### src/rtl/beta_mmu_pkg.sv
// Purpose: shared walker state encoding, PTE field layout and PTE address helper.
// Latency: n/a (declarations only).
// Backpressure: n/a.
package beta_mmu_pkg;

  // Walker FSM states (IDLE / WALK / RESP)
  localparam logic [1:0] ST_IDLE = 2'd0;
  localparam logic [1:0] ST_WALK = 2'd1;
  localparam logic [1:0] ST_RESP = 2'd2;

  // PTE layout: bit 0 is the resident flag, PPN lives in [31:PAGE_BITS]
  localparam int PTE_VALID_BIT = 0;
  localparam int PTE_W         = 32;

  // PTE address = table base + VPN*4; callers truncate to their address width,
  // so the sum deliberately wraps at ADDR_W.
  function automatic logic [63:0] pte_addr(input logic [63:0] ptbr,
                                           input logic [63:0] vpn);
    return ptbr + (vpn << 2);
  endfunction

endpackage

### src/rtl/beta_tlb_cam.sv
// Purpose: fully associative tag/data store with lookup, fill port and flushes.
// Latency: lookup and free-slot search are combinational; writes/flushes land next edge.
// Backpressure: none; a flush in the same cycle as a write wins over the write.
module beta_tlb_cam
  import beta_mmu_pkg::*;
#(
  parameter int ENTRIES = 32,
  parameter int CTX_W   = 16,
  parameter int VPN_W   = 20,
  parameter int IDX_W   = $clog2(ENTRIES)
) (
  input  logic             clk,
  input  logic             rst,
  input  logic [CTX_W-1:0] i_lk_ctx,
  input  logic [VPN_W-1:0] i_lk_vpn,
  output logic             o_hit,
  output logic [IDX_W-1:0] o_hit_idx,
  output logic [VPN_W-1:0] o_hit_ppn,
  input  logic             i_wr_en,
  input  logic [IDX_W-1:0] i_wr_idx,
  input  logic [CTX_W-1:0] i_wr_ctx,
  input  logic [VPN_W-1:0] i_wr_vpn,
  input  logic [VPN_W-1:0] i_wr_ppn,
  output logic             o_has_free,
  output logic [IDX_W-1:0] o_free_idx,
  input  logic             i_flush_all,
  input  logic             i_flush_ctx,
  input  logic [CTX_W-1:0] i_flush_ctx_val
);

  logic [ENTRIES-1:0] r_valid;
  logic [CTX_W-1:0]   r_tag_ctx [ENTRIES];
  logic [VPN_W-1:0]   r_tag_vpn [ENTRIES];
  logic [VPN_W-1:0]   r_ppn     [ENTRIES];

  logic w_wr_ok;
  assign w_wr_ok = i_wr_en & ~i_flush_all & ~i_flush_ctx;

  // Parallel tag match; scanning downward lets the lowest matching index win
  always_comb begin
    o_hit     = 1'b0;
    o_hit_idx = '0;
    o_hit_ppn = '0;
    for (int i = ENTRIES - 1; i >= 0; i--) begin
      if (r_valid[i] && r_tag_ctx[i] == i_lk_ctx && r_tag_vpn[i] == i_lk_vpn) begin
        o_hit     = 1'b1;
        o_hit_idx = IDX_W'(i);
        o_hit_ppn = r_ppn[i];
      end
    end
  end

  // Lowest-index invalid slot, preferred over the round-robin victim
  always_comb begin
    o_has_free = 1'b0;
    o_free_idx = '0;
    for (int i = ENTRIES - 1; i >= 0; i--) begin
      if (!r_valid[i]) begin
        o_has_free = 1'b1;
        o_free_idx = IDX_W'(i);
      end
    end
  end

  // Valid bits: reset/flush clear, fills set; flush_all beats flush_ctx beats fill
  always_ff @(posedge clk) begin
    if (rst) begin
      r_valid <= '0;
    end else if (i_flush_all) begin
      r_valid <= '0;
    end else if (i_flush_ctx) begin
      for (int i = 0; i < ENTRIES; i++) begin
        if (r_tag_ctx[i] == i_flush_ctx_val) r_valid[i] <= 1'b0;
      end
    end else if (w_wr_ok) begin
      r_valid[i_wr_idx] <= 1'b1;
    end
  end

  // Tag and PPN payload; only meaningful where the valid bit is set
  always_ff @(posedge clk) begin
    if (w_wr_ok) begin
      r_tag_ctx[i_wr_idx] <= i_wr_ctx;
      r_tag_vpn[i_wr_idx] <= i_wr_vpn;
      r_ppn[i_wr_idx]     <= i_wr_ppn;
    end
  end

endmodule

### src/rtl/beta_tlb_walker.sv
// Purpose: TLB front end with single-level hardware page-table walker.
// Latency: hit responds 1 cycle after accept; miss responds 1 cycle after mem_ready.
// Backpressure: req_ready low while walking or responding; PTE fetch held until mem_ready.
module beta_tlb_walker
  import beta_mmu_pkg::*;
#(
  parameter int ENTRIES   = 32,
  parameter int CTX_W     = 16,
  parameter int ADDR_W    = 32,
  parameter int PAGE_BITS = 12
) (
  input  logic              clk,
  input  logic              rst,
  input  logic [CTX_W-1:0]  contextNum,
  input  logic [ADDR_W-1:0] pTblePtr,
  input  logic              req_valid,
  input  logic [ADDR_W-1:0] req_vaddr,
  output logic              req_ready,
  output logic              resp_valid,
  output logic [ADDR_W-1:0] resp_paddr,
  output logic              resp_fault,
  input  logic              flush_all,
  input  logic              flush_ctx,
  output logic [ADDR_W-1:0] mem_addr,
  output logic              mem_rd_en,
  input  logic [31:0]       mem_data_in,
  input  logic              mem_ready
);

  localparam int VPN_W = ADDR_W - PAGE_BITS;
  localparam int IDX_W = $clog2(ENTRIES);

  logic [1:0]        r_state;
  logic [ADDR_W-1:0] r_vaddr;
  logic [ADDR_W-1:0] r_ptbr;
  logic [CTX_W-1:0]  r_ctx;
  logic              r_drop;
  logic [IDX_W-1:0]  r_rr_ptr;
  logic [ADDR_W-1:0] r_resp_paddr;
  logic              r_resp_fault;

  logic              w_idle;
  logic              w_walk;
  logic              w_flush;
  logic              w_pte_valid;
  logic              w_fill;
  logic              w_hit;
  logic [IDX_W-1:0]  w_unused_hit_idx;
  logic [VPN_W-1:0]  w_hit_ppn;
  logic              w_has_free;
  logic [IDX_W-1:0]  w_free_idx;
  logic [IDX_W-1:0]  w_victim;
  logic [VPN_W-1:0]  w_pte_ppn;
  logic              w_unused_pte;

  assign w_idle      = (r_state == ST_IDLE);
  assign w_walk      = (r_state == ST_WALK);
  assign w_flush     = flush_all | flush_ctx;
  assign w_pte_valid = mem_data_in[PTE_VALID_BIT];
  assign w_pte_ppn   = VPN_W'(mem_data_in[PTE_W-1:PAGE_BITS]);
  assign w_unused_pte = ^mem_data_in[PAGE_BITS-1:1];
  // A walk that saw any flush (now or earlier) must not repopulate the TLB
  assign w_fill      = w_walk & mem_ready & w_pte_valid & ~r_drop & ~w_flush;
  assign w_victim    = w_has_free ? w_free_idx : r_rr_ptr;

  assign req_ready  = w_idle;
  assign resp_valid = (r_state == ST_RESP);
  assign resp_paddr = r_resp_paddr;
  assign resp_fault = r_resp_fault;
  assign mem_rd_en  = w_walk;
  assign mem_addr   = w_walk ? ADDR_W'(pte_addr(64'(r_ptbr), 64'(r_vaddr[ADDR_W-1:PAGE_BITS])))
                             : '0;

  // Lookup key is the live request: the accept cycle sees the pre-flush contents
  beta_tlb_cam #(
    .ENTRIES (ENTRIES),
    .CTX_W   (CTX_W),
    .VPN_W   (VPN_W),
    .IDX_W   (IDX_W)
  ) u_cam (
    .clk             (clk),
    .rst             (rst),
    .i_lk_ctx        (contextNum),
    .i_lk_vpn        (req_vaddr[ADDR_W-1:PAGE_BITS]),
    .o_hit           (w_hit),
    .o_hit_idx       (w_unused_hit_idx),
    .o_hit_ppn       (w_hit_ppn),
    .i_wr_en         (w_fill),
    .i_wr_idx        (w_victim),
    .i_wr_ctx        (r_ctx),
    .i_wr_vpn        (r_vaddr[ADDR_W-1:PAGE_BITS]),
    .i_wr_ppn        (w_pte_ppn),
    .o_has_free      (w_has_free),
    .o_free_idx      (w_free_idx),
    .i_flush_all     (flush_all),
    .i_flush_ctx     (flush_ctx),
    .i_flush_ctx_val (contextNum)
  );

  // Walker FSM: accept/lookup, PTE fetch, single-cycle response
  always_ff @(posedge clk) begin
    if (rst) begin
      r_state      <= ST_IDLE;
      r_vaddr      <= '0;
      r_ptbr       <= '0;
      r_ctx        <= '0;
      r_drop       <= 1'b0;
      r_resp_paddr <= '0;
      r_resp_fault <= 1'b0;
    end else begin
      case (r_state)
        ST_IDLE: begin
          if (req_valid) begin
            r_vaddr <= req_vaddr;
            r_ptbr  <= pTblePtr;
            r_ctx   <= contextNum;
            r_drop  <= 1'b0;
            if (w_hit) begin
              r_resp_paddr <= {w_hit_ppn, req_vaddr[PAGE_BITS-1:0]};
              r_resp_fault <= 1'b0;
              r_state      <= ST_RESP;
            end else begin
              r_state <= ST_WALK;
            end
          end
        end
        ST_WALK: begin
          if (w_flush) r_drop <= 1'b1;
          if (mem_ready) begin
            if (w_pte_valid) begin
              r_resp_paddr <= {w_pte_ppn, r_vaddr[PAGE_BITS-1:0]};
              r_resp_fault <= 1'b0;
            end else begin
              r_resp_paddr <= '0;
              r_resp_fault <= 1'b1;
            end
            r_drop  <= 1'b0;
            r_state <= ST_RESP;
          end
        end
        ST_RESP: r_state <= ST_IDLE;
        default: r_state <= ST_IDLE;
      endcase
    end
  end

  // Round-robin victim pointer moves only when it actually chose the slot
  always_ff @(posedge clk) begin
    if (rst) begin
      r_rr_ptr <= '0;
    end else if (w_fill && !w_has_free) begin
      r_rr_ptr <= r_rr_ptr + IDX_W'(1);
    end
  end

endmodule

### config.mk
export PLATFORM = ihp-sg13g2
export DESIGN_NAME = beta_tlb_walker
export DESIGN_NICKNAME = d
export VERILOG_FILES = /design/src/rtl/beta_mmu_pkg.sv /design/src/rtl/beta_tlb_cam.sv /design/src/rtl/beta_tlb_walker.sv
export SDC_FILE = /design/constraint.sdc
export NUM_CORES = 2
export LEC_CHECK = 0
export BUFFER_PORTS_ARGS = -buffer_cell sg13g2_buf_4
export CORE_UTILIZATION = 55
export CTS_CLUSTER_SIZE = 5
export DETAILED_ROUTE_END_ITERATION = 10
export PLACE_DENSITY_LB_ADDON = 0.2
export SETUP_SLACK_MARGIN = 0.05
export SLEW_MARGIN = 25
export SYNTH_ARGS = -nofsm -noshare
export SYNTH_HDL_FRONTEND = slang
export SYNTH_SLANG_ARGS = --single-unit
### constraint.sdc
create_clock -name clk -period 3.1 [get_ports clk]
set_input_delay 0.31 -clock clk [delete_from_list [all_inputs] [get_ports clk]]
set_output_delay 0.31 -clock clk [all_outputs]
set_load 0.02 [all_outputs]
==> results.cfg <==
[pwr]
power.internal_mw = 57.9
p_seq_frac = 0.496
clkPwrFrac = 0.463
leakage_nw = 8230
sw_frac_of_total = 0.166
power_density_nw_per_um2 = 302
comb_power_share = 0.041
p_switching_mw = 11.6
peakVddDrop_mv = 17.3
power_mw = 69.5

[yosys]
postSynthAreaPerCell_um2 = 20.9
ys_seq_area_frac = 0.521
syn_area_um2 = 183000
yosys.area.top_type = dfrbpq_1
synth_area_leaders = dfrbpq_1, mux2_1, xor2_1
yosys-top-cells-count = dfrbpq_1, mux2_1, xor2_1, nand2_1, buf_1
yosysUniqueCellTypes = 37
synthFlopType = dfrbpq_1
yosysWarnings = 1
netlist.area_leader.share = 0.521
ys_ff_latch = 1945
synth_cells = 8727
yosysMostFrequentCell = dfrbpq_1

[clock_network]
cts-htree-levels = 6
cts_tree = done
clk_latency_ns = 0.48
clk_path_buf_depth = 4
clock_sinks = 1945
cts_buffers = 470
cts_root_buffer = buf_16
path_clk_slew_ns = 0.02

[cells_and_area]
area_growth_pct = 25.8
nets = 12100
fin_area_um2 = 230000
drive_gt1_frac = 0.123
fill_cells = 14000
final_cells = 12000

[placed_design]
dp_hpwl_um = 349000
numPortBuffers = 174
pre_cts_ws_ns = -0.768
dp.cells = 11400
placed_cell_area_um2 = 206000
globalplace.congestion = 0.555

[worst_setup_path]
critPathLaunchType = flip-flop
endpoint_kind = output port
crit_fanout = 8
critPathArrivalTime_ns = 2.86
path_class = reg2out
required_ns = 2.79

[job]
cap_violations = 0

[timing]
maxSlewViolCount = 0
rsz0062_at_grt = yes
setup_tns_ns = -0.476
fin_crit_sh = 1.02
fin_skew_ns = 0.0220
min_period_ns = 3.17
worst_slack_ns = -0.0728
drv_fanout = 1
tightest_slew_ns = 0.721
fmax_mhz = 315
slew_headroom = 0.712
hold_violations = 0
setup_viol = 10

[global_routing]
grt_pass1_vias = 77200
grt_pass1_wl_um = 652000
grt_overflow = 0
antenna_found_initial = 3
grtUsageTotal = 0.153
grt_max_degree = 17

[run_status]
violations = max-fanout violations, negative setup slack
status = finished, violations left

[detailed_routing]
drcViolationCount = 0
wire_per_inst_um = 38.1
vias_per_cell = 6.32
top_layer_used = Metal5
drt-metal2-wl_um = 228000
ant_nets = 0
first_pass_iters = 5
dr_wl_metal3_um = 201000
drt_iter0_markers = 5686
via_count = 76100
dr_wl_metal4_um = 28000
wl_um = 458000

[die]
die-area_um2 = 374000
rows = 152
ios = 186
die_w_um = 611
dieHeight_um = 611
taps = 0
initial_core_util = 0.552
core_area_um2 = 331000

[hold_path]
hold_path_class = in2reg
logic make-up (layout without fill, tap and decap cells):
group                     count (synthesis)  count (layout)  synth area share
AOI/OAI and AO/OA                       628             628            0.0354
DFF                                    1945            1945             0.521
xor gates and xnor gates               1197            1197            0.0951
and+or+nand+nor                        1966            1966             0.102
other                                     1            1946         0.0000397
buffers and inverters                  1157            2515            0.0638
muxes                                  1833            1833             0.182
routing by layer:
metal	vias up	GRT usage
Metal1	36500	-
Metal2	36600	0.364
Metal3	2897	0.247
Metal4	65	0.0126
Metal5	-	0.000172
power groups by stage:
stage / Clock (mW) / Sequential (mW) / Combinational [mW]
after floorplan: 0 / 34.7 / 1.64
after global placement: 0 / 34.7 / 2.63
after detailed placement: 0 / 34.7 / 2.65
after CTS: 32.0 / 34.5 / 2.75
after global routing: 33.1 / 34.5 / 3.08
final: 32.2 / 34.5 / 2.86
what timing repair did:
action | 4_1_cts | 5_1_grt
gates resized for setup | 36 | 58
cloned | 0 | 0
hold buffers | 71 | 0
setup endpoints to repair | 69 | 738
pin swaps | 31 | 57
setup buffers | 76 | 31
endpoints found under the hold margin | 139 | 0
sequential cells by signal, indices dropped and copies added (netlist names):
name / cells
r_vaddr: 32
u_cam.r_valid: 32
resp_fault: 1
r_rr_ptr: 5
resp_paddr: 32
r_ptbr: 32
r_ctx: 16
r_drop: 1
u_cam.r_tag_ctx: 512
u_cam.r_ppn: 640
u_cam.r_tag_vpn: 640
r_state: 2
per-stage QoR:
step            util  hold slack, ns
2_1_floorplan      -           0.277
3_3_place_gp   0.621           0.287
3_5_place_dp   0.621           0.293
4_1_cts        0.694         0.00528
5_1_grt        0.695          0.0142
6_report       0.695           0.145
critical path: stages, from the launching register on:
cell	delay, ns
dfrbpq_2	0.20
buf_8	0.08
inv_1	0.03
a221oi_1	0.19
or2_1	0.14
buf_1	0.08
a21oi_1	0.09
a221oi_1	0.16
buf_2	0.12
o21ai_1	0.11
buf_1	0.10
nor3_2	0.10
o21ai_1	0.09
buf_2	0.10
a221oi_1	0.18
nor3_2	0.07
buf_8	0.10
buf_8	0.08
or3_1	0.15
a21oi_2	0.10
buf_8	0.10
path summary, 6_finish.rpt:
| kind | start | end | slack, ns | cells after the start |
|---|---|---|---|---|
| worst min register to register | r_vaddr[4]$_SDFFE_PP0P_ | r_vaddr[4]$_SDFFE_PP0P_ | 0.30 | 2 |
| worst max-delay path | r_vaddr[17]$_SDFFE_PP0P_ | mem_addr[29] | -0.07 | 20 |
| worst max register to register | u_cam.r_tag_ctx[30][4]$_DFFE_PP_ | resp_paddr[15]$_SDFFE_PP0P_ | 0.14 | 19 |
| worst min-delay path | mem_data_in[18] | u_cam.r_ppn[3][6]$_DFFE_PP_ | 0.15 | 2 |
final cells by class:
cell class / count / area [µm²] / area share
multi-input cells: 5624 / 76000 / 0.331
inverters: 216 / 1180 / 0.00514
diodes: 1 / 5.44 / 0.0000237
repair buffers: 1814 / 21300 / 0.0926
clock buffers: 485 / 22000 / 0.0957
tie cells: 1945 / 14100 / 0.0614
flip-flops and latches: 1945 / 95300 / 0.414
layout by cell type, fill, tap and decap left out, types with 230 or more instances in the layout:
cell         n
tiehi     1945
dfrbpq_1  1933
mux2_1    1833
xor2_1     838
buf_1      824
buf_16     498
nand2_1    425
buf_4      367
xnor2_1    359
nor4_1     327
buf_2      309
a21oi_1    238
buf_8      230
Power figures use the tool's default switching activity.
